==> config.mk <==
export PLATFORM = asap7
export DESIGN_NAME = nco_env_shaper_flat
export DESIGN_NICKNAME = d
export VERILOG_FILES = /design/src/rtl/nco_env_shaper_if.sv /design/src/rtl/nco_env_shaper.sv /design/src/flat_wrapper.sv
export SDC_FILE = /design/constraint.sdc
export NUM_CORES = 1
export LEC_CHECK = 0
export BUFFER_PORTS_ARGS = -buffer_cell BUFx2_ASAP7_75t_R
export CAP_MARGIN = 15
export CORE_ASPECT_RATIO = 0.7
export CORE_MARGIN = 2
export CORE_UTILIZATION = 62
export CORNER = BC
export DETAILED_ROUTE_END_ITERATION = 7
export PLACE_DENSITY_LB_ADDON = 0.2
export SYNTH_ARGS = -nofsm -noshare
export SYNTH_HDL_FRONTEND = slang
export SYNTH_SLANG_ARGS = --single-unit
==> constraint.sdc <==
# times in ps, capacitances in fF
create_clock -name clk -period 560 [get_ports clk]
set_clock_uncertainty 10 [all_clocks]
set_input_delay 56 -clock clk [delete_from_list [all_inputs] [get_ports clk]]
set_output_delay 56 -clock clk [all_outputs]
set_load 2 [all_outputs]
==> src/rtl/nco_env_shaper_if.sv <==
// Signal bundle between the envelope shaper, its control source, the nco and the audio sink.
// The shaper uses the slave modport; whatever drives the controls and consumes samples uses master.
interface nco_env_shaper_if;
    logic        note_on;
    logic [7:0]  attack_inc;
    logic [7:0]  release_dec;
    logic [7:0]  sustain_lvl;
    logic        next_sample;
    logic [13:0] nco_code;
    logic [13:0] sample;
    logic        sample_valid;
    logic        sample_ready;
    logic [7:0]  env_level;
    logic [1:0]  env_state;
    logic        overrun;

    modport master (
        output note_on, attack_inc, release_dec, sustain_lvl, nco_code, sample_ready,
        input  next_sample, sample, sample_valid, env_level, env_state, overrun
    );

    modport slave (
        input  note_on, attack_inc, release_dec, sustain_lvl, nco_code, sample_ready,
        output next_sample, sample, sample_valid, env_level, env_state, overrun
    );
endinterface

==> src/rtl/nco_env_shaper.sv <==
// Sample-rate engine behind the nco: strobes the nco, captures its sine code, scales it by an
// attack/sustain/release envelope and offers the shaped sample to the sink over valid/ready.
module nco_env_shaper #(
    parameter int SAMPLE_DIV = 2500,
    parameter int MIDSCALE   = 8192
) (
    input  logic               clk,
    input  logic               rst,
    nco_env_shaper_if.slave    bus
);

    localparam int DIV_W = (SAMPLE_DIV > 1) ? $clog2(SAMPLE_DIV) : 1;
    localparam logic [DIV_W-1:0] DIV_LAST = DIV_W'(SAMPLE_DIV - 1);

    typedef enum logic [1:0] {
        IDLE    = 2'd0,
        ATTACK  = 2'd1,
        SUSTAIN = 2'd2,
        RELEASE = 2'd3
    } env_state_t;

    // Sample-rate timing: strobe in cycle T, capture at the end of T+1, scale at the end of T+2.
    logic [DIV_W-1:0] div_q;
    logic             strobe;
    logic             capture_q;
    logic             scale_q;

    assign strobe = (div_q == DIV_LAST);

    always_ff @(posedge clk) begin
        if (rst) begin
            div_q     <= '0;
            capture_q <= 1'b0;
            scale_q   <= 1'b0;
        end else begin
            div_q     <= strobe ? '0 : div_q + DIV_W'(1);
            capture_q <= strobe;
            scale_q   <= capture_q;
        end
    end

    assign bus.next_sample = strobe;

    // Envelope state machine: state register / next-state logic / outputs.
    env_state_t state_q;
    env_state_t state_d;
    logic [7:0] env_q;
    logic [7:0] env_d;
    logic [8:0] env_sum;
    logic [8:0] env_diff;

    // 9-bit intermediates make the saturation checks overflow- and wrap-free.
    assign env_sum  = {1'b0, env_q} + {1'b0, bus.attack_inc};
    assign env_diff = {1'b0, env_q} - {1'b0, bus.release_dec};

    always_ff @(posedge clk) begin
        if (rst) begin
            state_q <= IDLE;
            env_q   <= '0;
        end else begin
            state_q <= state_d;
            env_q   <= env_d;
        end
    end

    always_comb begin
        state_d = state_q;
        env_d   = env_q;
        if (capture_q) begin
            unique case (state_q)
                IDLE: begin
                    env_d = '0;
                    if (bus.note_on) state_d = ATTACK;
                end
                ATTACK: begin
                    if (!bus.note_on) begin
                        state_d = RELEASE;
                    end else if (env_sum >= {1'b0, bus.sustain_lvl}) begin
                        env_d   = bus.sustain_lvl;
                        state_d = SUSTAIN;
                    end else begin
                        env_d = env_sum[7:0];
                    end
                end
                SUSTAIN: begin
                    if (!bus.note_on) state_d = RELEASE;
                    else              env_d   = bus.sustain_lvl;
                end
                RELEASE: begin
                    if (bus.note_on) begin
                        // Retrigger resumes from the current level; above sustain it clamps straight away.
                        if (env_q > bus.sustain_lvl) begin
                            env_d   = bus.sustain_lvl;
                            state_d = SUSTAIN;
                        end else begin
                            state_d = ATTACK;
                        end
                    end else if (env_diff[8] || (env_diff == 9'd0)) begin
                        env_d   = '0;
                        state_d = IDLE;
                    end else begin
                        env_d = env_diff[7:0];
                    end
                end
                default: begin
                    state_d = IDLE;
                    env_d   = '0;
                end
            endcase
        end
    end

    always_comb begin
        bus.env_state = state_q;
        bus.env_level = env_q;
    end

    // Capture stage: offset-removed sine code and the pre-update envelope.
    logic signed [14:0] s_q;
    logic        [8:0]  e_q;
    logic signed [14:0] s_d;

    assign s_d = signed'({1'b0, bus.nco_code} - 15'(MIDSCALE));

    always_ff @(posedge clk) begin
        if (rst) begin
            s_q <= '0;
            e_q <= '0;
        end else if (capture_q) begin
            s_q <= s_d;
            e_q <= {1'b0, env_q};
        end
    end

    // Scale stage: e <= 255 keeps |p >>> 8| below 8192, so the sum always fits 14 bits.
    logic signed [23:0] prod;
    logic signed [23:0] prod_sh;
    logic signed [23:0] shaped;

    assign prod    = s_q * $signed(e_q);
    assign prod_sh = prod >>> 8;
    assign shaped  = prod_sh + $signed(24'(MIDSCALE));

    // Handshake: a transfer happens on any cycle with sample_valid && sample_ready. A load on
    // that same edge keeps valid high; a load while valid && !ready overwrites and sets overrun.
    logic [13:0] sample_q;
    logic        valid_q;
    logic        overrun_q;

    always_ff @(posedge clk) begin
        if (rst) begin
            sample_q  <= 14'(MIDSCALE);
            valid_q   <= 1'b0;
            overrun_q <= 1'b0;
        end else if (scale_q) begin
            sample_q <= shaped[13:0];
            valid_q  <= 1'b1;
            if (valid_q && !bus.sample_ready) overrun_q <= 1'b1;
        end else if (valid_q && bus.sample_ready) begin
            valid_q <= 1'b0;
        end
    end

    assign bus.sample       = sample_q;
    assign bus.sample_valid = valid_q;
    assign bus.overrun      = overrun_q;

endmodule
==> src/flat_wrapper.sv <==
// flat-port wrapper written by rule: the top's interface ports become plain ports
module nco_env_shaper_flat 
#(
    parameter int SAMPLE_DIV = 2500,
    parameter int MIDSCALE   = 8192
)
  (clk, rst, bus_note_on, bus_attack_inc, bus_release_dec, bus_sustain_lvl, bus_nco_code, bus_sample_ready, bus_next_sample, bus_sample, bus_sample_valid, bus_env_level, bus_env_state, bus_overrun);
  nco_env_shaper_if bus_i ();
  input  logic clk;
  input  logic rst;
  input wire logic [$bits(bus_i.note_on)-1:0] bus_note_on;
  input wire logic [$bits(bus_i.attack_inc)-1:0] bus_attack_inc;
  input wire logic [$bits(bus_i.release_dec)-1:0] bus_release_dec;
  input wire logic [$bits(bus_i.sustain_lvl)-1:0] bus_sustain_lvl;
  input wire logic [$bits(bus_i.nco_code)-1:0] bus_nco_code;
  input wire logic [$bits(bus_i.sample_ready)-1:0] bus_sample_ready;
  output wire logic [$bits(bus_i.next_sample)-1:0] bus_next_sample;
  output wire logic [$bits(bus_i.sample)-1:0] bus_sample;
  output wire logic [$bits(bus_i.sample_valid)-1:0] bus_sample_valid;
  output wire logic [$bits(bus_i.env_level)-1:0] bus_env_level;
  output wire logic [$bits(bus_i.env_state)-1:0] bus_env_state;
  output wire logic [$bits(bus_i.overrun)-1:0] bus_overrun;
  assign bus_i.note_on = bus_note_on;
  assign bus_i.attack_inc = bus_attack_inc;
  assign bus_i.release_dec = bus_release_dec;
  assign bus_i.sustain_lvl = bus_sustain_lvl;
  assign bus_i.nco_code = bus_nco_code;
  assign bus_i.sample_ready = bus_sample_ready;
  assign bus_next_sample = bus_i.next_sample;
  assign bus_sample = bus_i.sample;
  assign bus_sample_valid = bus_i.sample_valid;
  assign bus_env_level = bus_i.env_level;
  assign bus_env_state = bus_i.env_state;
  assign bus_overrun = bus_i.overrun;
  nco_env_shaper #(.SAMPLE_DIV(SAMPLE_DIV), .MIDSCALE(MIDSCALE)) u_core (.clk(clk), .rst(rst), .bus(bus_i));
endmodule
==> reports/qor.csv, run 1 <==
metric;value;unit
outcome;finished clean;
critical path required time;586;ps
Flop pwr share;48.9;%
post-place setup slack;27.58;ps
Critical Path AT;562;ps
final wirelength;1.953;mm
hpwl dp;1.604;mm
Post-Syn Area per Cell;0.1158;sq um
post-CTS setup buffers;0;
RSZ-0062 raised after global routing;no;
drc violations;0;
Yosys top cell area share;17.39;%
chip width;19.52;um
multi-input logic area;73.82;sq um
Rel. slew slack;34.02;%
switch share;22.43;%
maxcap violations;0;
hold_buf cts;0;
fillers;920;
Setup violations, final;0;
synth top area cells;FAx1 17%, DFFHQNx1 17%, NOR2x1 9.6%, INVx1 8.2%, XNOR2x2 6.8%;
Final Max Tran Viols;0;
Ys Warns;1;
CTS tree;built;
GRT Total Usage;8.318;%
Highest Clock Rate;1866;MHz
post-CTS sizing;0;
CTS Buf Count;9;
Final WS setup;24.23;ps
GP Congestion;0.5726;
Yosys reg bits;62;
WL/cell;1.872;um
final worst path period need;535.8;ps
Die Y;14.86;um
drt first pass iters;4;
Least-Margin Pin Slew;211.1;ps
H-tree depth;3;
CTS Root Buffer Type;BUFx4;
P_leak;81.36;nW
Final Hold Fails;0;
largest area contributor in the netlist;FAx1;
P_sw;0.07726;mW
first-pass GRT wire length;3.255;mm
worst vdd ir;0.001714;V
post-synthesis instance area;104.5;sq um
Die Area;290.0;sq um
DRT iter0 DRCs;153;
clk sinks;62;
Placement Rows;39;
nets;1091;
crit share post-route;95.67;%
Pwr Density;3063;nW/um^2
combinational power share;7.3;%
share of cells above drive strength 1;34.51;%
IO buf count;68;
Worst setup EP type;flip-flop;
Gate Count Post-Synth;902;
Seq/Total Area, Yosys;17.30;%
startpoint types;flip-flop;
Worst-Skew Late Latency;48;ps
total core area;162.6;sq um
WS Path Type;reg2reg;
I/O pin cnt;69;
crit-path max FO;10;
Vias;7223;
Routed Antenna Nets;0;
class of the worst hold path;in2reg;
clock power share;43.9;%
Post-Syn Nets;1033;
Via-to-Cell Ratio;6.925;
internal power;0.2671;mW
Async S/R FF share, synth;0;%
ant diodes;0;
vias in the first global route;6824;
clock buffer depth;2;
post-synth cell types;38;
Initial Utilization;64.25;%
register-to-register setup slack;24;ps
Reg area;18.08;sq um
largest net degree at the start of global routing;49;
ys flop type;DFFHQNx1;
synthesis-to-finish area growth;7.605;%
TNS Setup;0;ps
aggregate global routing overflow;0;
Power Total;0.3444;mW
clock slew at reported path FFs;16;ps
[final cells by class]
cell class                      count  share of cell area [%]
Clock buffer                       15                   1.751
Clock inverter                      1                 0.06484
Inverter                          198                   7.781
Multi-Input combinational cell    593                   65.66
Sequential cell                    62                   16.08
Tap cell                           78                   2.023
Timing Repair Buffer               96                   6.640
[layout by cell type (no fill, tap or decap), types with 3 or more instances in the layout]
master,Yosys,layout
OA21x2,9,9
OA22x2,3,3
AND5x1,3,3
AO221x1,4,4
OA211x2,42,42
MAJx2,38,38
AND4x1,4,4
XNOR2x1,4,4
AO222x2,6,6
AND2x2,15,15
BUFx2,43,70
OAI21x1,11,11
NOR2x1,115,115
BUFx3,3,27
AND3x1,14,14
DFFHQNx1,62,62
OR4x1,10,10
XNOR2x2,44,44
AO21x1,15,15
AO22x1,4,4
FAx1,89,89
AOI21x1,10,10
AOI211x1,3,3
OR3x1,23,23
NAND2x1,58,58
BUFx4,0,9
XOR2x2,24,24
OR2x2,34,34
INVx1,196,196
[critical path, stage by stage (launching register included)]
cell and delay [ps]:
DFFHQNx1 69, NOR2x1 23, FAx1 35, INVx1 13, FAx1 31, INVx1 15
FAx1 29, INVx1 12, FAx1 78, OR2x2 32, MAJx2 20, MAJx2 20
MAJx2 22, OA21x2 16, MAJx2 20, MAJx2 21, OR3x1 20, OA211x2 27
AOI21x1 9
[sequential cells by signal (all words and copies together) (netlist names)]
| signal | flops |
|---|---|
| u_core.bus.overrun | 1 |
| u_core.bus.env_state | 2 |
| u_core.capture_q | 1 |
| u_core.bus.sample | 14 |
| u_core.s_q | 14 |
| u_core.bus.sample_valid | 1 |
| u_core.e_q | 8 |
| u_core.bus.env_level | 8 |
| u_core.scale_q | 1 |
| u_core.div_q | 12 |
[layer usage]
metal | global-route usage (%) | vias up | wire length, um | share of wire, %
M6 | 0 | 0 | 0 | 0
M7 | 0 | - | 0 | 0
M2 | 19.19 | 4068 | 737 | 38
M3 | 16.73 | 378 | 973 | 50
M4 | 2.468 | 62 | 191 | 9.8
M1 | - | 2715 | - | -
M5 | 2.019 | 0 | 50 | 2.6
[cells by family after synthesis]
group           Yosys count  share of synthesized area, %
buf+inv                 247                         12.04
compound gates          115                         13.58
simple gates            279                         23.81
xor+xnor                 72                         11.11
flops                    62                         17.30
fa+ha+maj               127                         22.16
[power by group through the flow]
stage	Combinational (mW)	Sequential [mW]	Clock [mW]
2_1_floorplan	0.0155	0.174	0
3_3_place_gp	0.0251	0.174	0
3_5_place_dp	0.0251	0.174	0
4_1_cts	0.0251	0.168	0.152
5_1_grt	0.0264	0.168	0.157
6_report	0.0251	0.168	0.151
[final timing paths]
kind / cells after the start / end / startpoint
max: 18 / u_core.bus.sample[12]$_SDFFE_PP0P_ / u_core.e_q[3]$_SDFFE_PP0P_
min: 3 / u_core.bus.overrun$_SDFFE_PP0P_ / bus_sample_ready
max reg2reg: 18 / u_core.bus.sample[12]$_SDFFE_PP0P_ / u_core.e_q[3]$_SDFFE_PP0P_
min reg2reg: 1 / u_core.bus.overrun$_SDFFE_PP0P_ / u_core.bus.overrun$_SDFFE_PP0P_
[cells in the mapped netlist, types with 3 or more instances]
cell	count
NOR2x1	115
AO22x1	4
DFFHQNx1	62
OR3x1	23
BUFx2	43
AOI211x1	3
AND4x1	4
BUFx6f	3
BUFx3	3
AOI21x1	10
OA22x2	3
AND3x1	14
MAJx2	38
OR2x2	34
XNOR2x2	44
AO222x2	6
AO21x1	15
AND5x1	3
NAND2x1	58
OR4x1	10
AND2x2	15
FAx1	89
AO221x1	4
INVx1	196
OA211x2	42
XNOR2x1	4
OAI21x1	11
OA21x2	9
XOR2x2	24
[metrics by stage]
step	utilization [%]	area, sq um	std cells	hold slack [ps]
detailed placement	67.88	110.4	1027	26.92
global route	69.13	112.4	1043	13.63
global placement	67.88	110.4	1027	26.45
CTS	69.13	112.4	1043	14.61
finish	69.13	112.4	1043	16.52
floorplan	-	104.5	902	25.34
(Power assumes the default switching activity.)
==> run 2, diff against run 1 <==
BUFFER_PORTS_ARGS = -buffer_cell BUFx4_ASAP7_75t_R   (was -buffer_cell BUFx2_ASAP7_75t_R)
==> reports/qor.csv, run 2 (same netlist as run 1, synthesis figures left out) <==
metric;value;unit
outcome;finished clean;
Routed Antenna Nets;0;
WL/cell;1.791;um
maxcap violations;0;
IO buf count;68;
routed wl M3;922;um
Placement Rows;39;
I/O pin cnt;69;
total core area;162.6;sq um
final wirelength;1.866;mm
chip width;19.52;um
clk sinks;62;
Least-Margin Pin Slew;202.8;ps
hpwl dp;1.563;mm
Final Util;70.62;%
Flop pwr share;43.8;%
synthesis-to-finish area growth;9.922;%
drc violations;0;
DRT iter0 DRCs;138;
post-CTS sizing;0;
CP max stage delay;74;ps
WHS Path Cells;2;
most common cell after layout, fill and taps aside;INVx1;
WS Path Type;reg2reg;
Highest Clock Rate;1861;MHz
P_leak;84.26;nW
hold_buf cts;0;
FF-to-FF Start;u_core.e_q[3]$_SDFFE_PP0P_;
first-pass GRT wire length;3.167;mm
crit share post-route;95.94;%
DRT M2 WL;708;um
M4 wire len;174;um
GRT Total Usage;8.044;%
clock slew at reported path FFs;18;ps
RSZ-0062 raised after global routing;no;
Final Max Tran Viols;0;
Worst-Skew Late Latency;48;ps
switch share;22.59;%
Via-to-Cell Ratio;6.807;
Worst Hold Path EP;u_core.bus.sample[12]$_SDFFE_PP0P_;
critical path required time;589;ps
Die Y;14.86;um
largest net degree at the start of global routing;49;
Initial Utilization;64.25;%
CP Cell Sequence;NOR2x1 > FAx1 > INVx1 > FAx1 > INVx1 > FAx1 > INVx1 > FAx1 > OR2x2 > MAJx2 > MAJx2 > MAJx2 > OA21x2 > MAJx2 > MAJx2 > OR3x1 > OA211x2 > AOI21x1;
CTS tree;built;
class of the worst hold path;in2reg;
Rel. slew slack;36.62;%
most frequent CP cell;MAJx2;
final worst path period need;537.2;ps
post-CTS setup buffers;0;
Top Family by Delay on Critical Path;adder cells;
slowest CP cell;FAx1;
Final Hold Fails;0;
aggregate global routing overflow;0;
startpoint types;flip-flop;
TNS Setup;0;ps
CTS Root Buffer Type;BUFx4;
internal power;0.2965;mW
Critical R2R Capture;u_core.bus.sample[12]$_SDFFE_PP0P_;
most frequent cells in the layout;196 x INVx1, 115 x NOR2x1, 89 x FAx1;
H-tree depth;3;
P_sw;0.08652;mW
min-delay src;rst;
Worst setup EP type;flip-flop;
ant diodes;0;
drt first pass iters;4;
CTS Buf Count;9;
clock power share;48.6;%
worst path bufs/invs;3;
Pwr Density;3336;nW/um^2
worst vdd ir;0.002141;V
depth of the worst register-to-register path;18;
Power Total;0.3831;mW
share of cells above drive strength 1;34.44;%
combinational power share;7.5;%
vias in the first global route;6850;
crit-path max FO;10;
register-to-register setup slack;23;ps
Vias;7093;
Die Area;290.0;sq um
GP Congestion;0.5694;
Setup violations, final;0;
clock buffer depth;2;
nets;1090;
Critical Path AT;567;ps
==> run 2: worst max-delay path by stage <==
| stage | start | cells after the start | to | slack, ps |
|---|---|---|---|---|
| global placement | u_core.e_q[3]$_SDFFE_PP0P_ | 18 | u_core.bus.sample[12]$_SDFFE_PP0P_ | 27 |
| floorplan | u_core.e_q[5]$_SDFFE_PP0P_ | 21 | u_core.bus.sample[12]$_SDFFE_PP0P_ | 35 |
| CTS | u_core.e_q[3]$_SDFFE_PP0P_ | 18 | u_core.bus.sample[12]$_SDFFE_PP0P_ | 22 |
| global route | u_core.e_q[3]$_SDFFE_PP0P_ | 18 | u_core.bus.sample[12]$_SDFFE_PP0P_ | 3 |
| detailed placement | u_core.e_q[3]$_SDFFE_PP0P_ | 18 | u_core.bus.sample[12]$_SDFFE_PP0P_ | 22 |
| finish | u_core.e_q[3]$_SDFFE_PP0P_ | 18 | u_core.bus.sample[12]$_SDFFE_PP0P_ | 23 |
==> run 2: layout make-up <==
type,count,area (sq um)
clock buffers,13,2.260
clock inverters,3,0.3062
fillers,927,47.78
inverters,198,8.748
multi-input cells,593,73.82
flip-flops and latches,62,18.08
well taps,78,2.274
repair buffers,95,9.360
==> run 2: worst register-to-register path, stage by stage, from the launching register on <==
cell,delay (ps)
DFFHQNx1,72
NOR2x1,27
FAx1,34
INVx1,13
FAx1,30
INVx1,15
FAx1,31
INVx1,12
FAx1,75
OR2x2,33
MAJx2,21
MAJx2,20
MAJx2,22
OA21x2,16
MAJx2,21
MAJx2,21
OR3x1,21
OA211x2,27
AOI21x1,9
==> run 2: power by group through the flow <==
stage	logic, mW	registers (mW)	clock network, mW
6_report	0.0289	0.168	0.186
2_1_floorplan	0.0155	0.174	0
3_5_place_dp	0.0290	0.174	0
3_3_place_gp	0.0289	0.174	0
5_1_grt	0.0301	0.168	0.192
4_1_cts	0.0290	0.168	0.187
==> run 2: through the flow <==
| step | worst slack [ps] | std cells | hold WS [ps] | cell area [sq um] |
|---|---|---|---|---|
| floorplan | 34.79 | 902 | 25.34 | 104.5 |
| global placement | 27.29 | 1026 | 26.68 | 112.3 |
| detailed placement | 22.50 | 1026 | 26.50 | 112.3 |
| CTS | 21.94 | 1042 | 14.54 | 114.8 |
| global route | 3.044 | 1042 | 13.16 | 114.8 |
| finish | 22.75 | 1042 | 15.74 | 114.8 |
==> run 2: per-layer routing <==
metal  track usage, %  share of wire (%)
M5              2.087                3.2
M3              15.99                 49
M7                  0                  0
M2              18.59                 38
M4              2.455                9.3
M6                  0                  0
==> run 3, diff against run 2 <==
ABC_AREA = 1   (was default)
SLEW_MARGIN = 30   (was default)
==> reports/qor.csv, run 3 <==
metric;value;unit
Final Hold Fails;0;
ant diodes;0;
WHS Path Cells;2;
Initial Utilization;64.61;%
Async S/R FF share, synth;0;%
post-CTS sizing;0;
Highest Clock Rate;1872;MHz
first-pass GRT wire length;3.377;mm
clock buffer depth;2;
Worst Hold Path EP;u_core.scale_q$_SDFF_PP0_;
aggregate global routing overflow;0;
most frequent cells in the layout;228 x INVx1, 136 x NOR2x1, 89 x FAx1;
Final Util;69.80;%
clk sinks;62;
hpwl dp;1.725;mm
Pwr Density;3026;nW/um^2
ys flop type;DFFHQNx1;
RSZ-0062 raised after global routing;no;
hold_buf cts;0;
final worst path period need;534.3;ps
Worst-Skew Late Latency;49;ps
Power Total;0.3634;mW
depth of the worst register-to-register path;13;
WL/cell;1.779;um
Least-Margin Pin Slew;116.4;ps
CTS Buf Count;9;
max layer used;M5;
worst vdd ir;0.001536;V
IO buf count;68;
CTS tree;built;
most common cell after layout, fill and taps aside;INVx1;
largest net degree at the start of global routing;36;
register-to-register setup slack;26;ps
Post-Syn Area per Cell;0.1124;sq um
Rel. slew slack;63.63;%
share of cells above drive strength 1;29.45;%
critical path required time;591;ps
most numerous cell in the Yosys netlist;INVx1;
maxcap violations;0;
post-route insts no fill;1119;
Worst setup EP type;flip-flop;
I/O pin cnt;69;
outcome;finished clean;
Post-Syn Nets;1120;
nets;1165;
total core area;172.0;sq um
WS Path Type;reg2reg;
synth cell count leaders;228 x INVx1, 136 x NOR2x1, 89 x FAx1;
GP Congestion;0.5903;
startpoint types;flip-flop;
Die Area;304.1;sq um
Placement Rows;40;
Final Max Tran Viols;0;
TNS Setup;0;ps
drc violations;0;
synthesis-to-finish area growth;8.027;%
post-place setup slack;19.23;ps
FF-to-FF Start;u_core.s_q[13]$_SDFFE_PP0P_;
H-tree depth;3;
Die Y;15.20;um
DRT iter0 DRCs;197;
min-delay src;rst;
synth top area cells;FAx1 16%, DFFHQNx1 16%, NOR2x1 11%, INVx1 9.0%, XOR2x2 8.4%;
routed wl M3;903;um
P_leak;85.84;nW
Yosys top cell area share;16.34;%
crit-path max FO;8;
Yosys reg bits;62;
clock slew at reported path FFs;18;ps
Gate Count Post-Synth;989;
final wirelength;1.991;mm
Critical R2R Capture;u_core.bus.sample[12]$_SDFFE_PP0P_;
post-CTS setup buffers;0;
DRT M2 WL;777;um
post-synthesis instance area;111.2;sq um
Ys Warns;1;
drt first pass iters;4;
crit share post-route;95.41;%
chip width;20.00;um
vias in the first global route;7139;
class of the worst hold path;in2reg;
GRT Total Usage;8.228;%
largest area contributor in the netlist;FAx1;
placed cells;1101;
Setup violations, final;0;
Vias;7644;
CTS Root Buffer Type;BUFx4;
M4 wire len;254;um
post-synth cell types;38;
Via-to-Cell Ratio;6.831;
Final WS setup;25.72;ps
Seq/Total Area, Yosys;16.26;%
Critical Path AT;565;ps
Routed Antenna Nets;0;
==> run 3: cell count changes after synthesis, moves of 32 or more <==
cell / delta
AOI21x1: +36
XOR2x2: +34
XNOR2x2: -36
MAJx2: -34
AND2x2: +38
OA21x2: +46
INVx1: +32
==> run 3: area by class of cell <==
| type | count | area, sq um |
|---|---|---|
| clock buffer | 13 | 1.895 |
| clock inverter | 3 | 0.2479 |
| fill | 1000 | 51.96 |
| inverter | 230 | 10.09 |
| multi-input combinational | 651 | 79.27 |
| sequential | 62 | 18.08 |
| tap | 80 | 2.333 |
| timing repair buffer | 80 | 8.165 |
==> run 3: worst max-delay path, cell delays in order (launching register included) <==
cell and delay (ps):
DFFHQNx1 45, BUFx3 26, NOR2x1 20, AO22x1 44
FAx1 97, FAx1 81, FAx1 77, XOR2x2 37
AND2x2 16, AND2x2 15, AO221x1 20, AOI21x1 9
OR2x2 19, AOI21x1 8
==> run 3: logic make-up after synthesis <==
| group | Yosys count | synth area share [%] |
|---|---|---|
| compound gates | 218 | 21.75 |
| simple gates | 271 | 22.76 |
| fa+ha+maj | 93 | 16.82 |
| buf+inv | 276 | 12.42 |
| xor+xnor | 69 | 9.995 |
| flops | 62 | 16.26 |
==> run 3: how the worst max path moves through the flow <==
stage | end | cells past startpoint | startpoint
floorplan | u_core.bus.sample[12]$_SDFFE_PP0P_ | 14 | u_core.e_q[2]$_SDFFE_PP0P_
global placement | u_core.bus.sample[12]$_SDFFE_PP0P_ | 13 | u_core.s_q[13]$_SDFFE_PP0P_
detailed placement | u_core.bus.sample[12]$_SDFFE_PP0P_ | 13 | u_core.s_q[13]$_SDFFE_PP0P_
CTS | u_core.bus.sample[12]$_SDFFE_PP0P_ | 13 | u_core.s_q[13]$_SDFFE_PP0P_
global route | u_core.bus.sample[12]$_SDFFE_PP0P_ | 13 | u_core.s_q[13]$_SDFFE_PP0P_
finish | u_core.bus.sample[12]$_SDFFE_PP0P_ | 13 | u_core.s_q[13]$_SDFFE_PP0P_
==> run 3: report_power, final <==
| part | switching [mW] | internal, mW | leakage [nW] |
|---|---|---|---|
| combinational | 0.0180 | 0.0179 | 73.8 |
| clock | 0.0689 | 0.0913 | 1.82 |
| sequential | 0.000543 | 0.167 | 10.2 |
==> run 3: layer usage <==
metal	GRT usage, %	vias up
M7	0	-
M4	3.688	62
M1	-	2920
M2	19.77	4207
M5	1.533	0
M3	15.21	455
M6	0	0
==> run 3: through the flow <==
stage          cell area [sq um]  hold slack (ps)
6_report                   120.1            13.55
5_1_grt                    120.1            12.00
4_1_cts                    119.7            12.20
3_5_place_dp               117.6            31.76
3_3_place_gp               117.6            32.74
2_1_floorplan              111.2            30.87
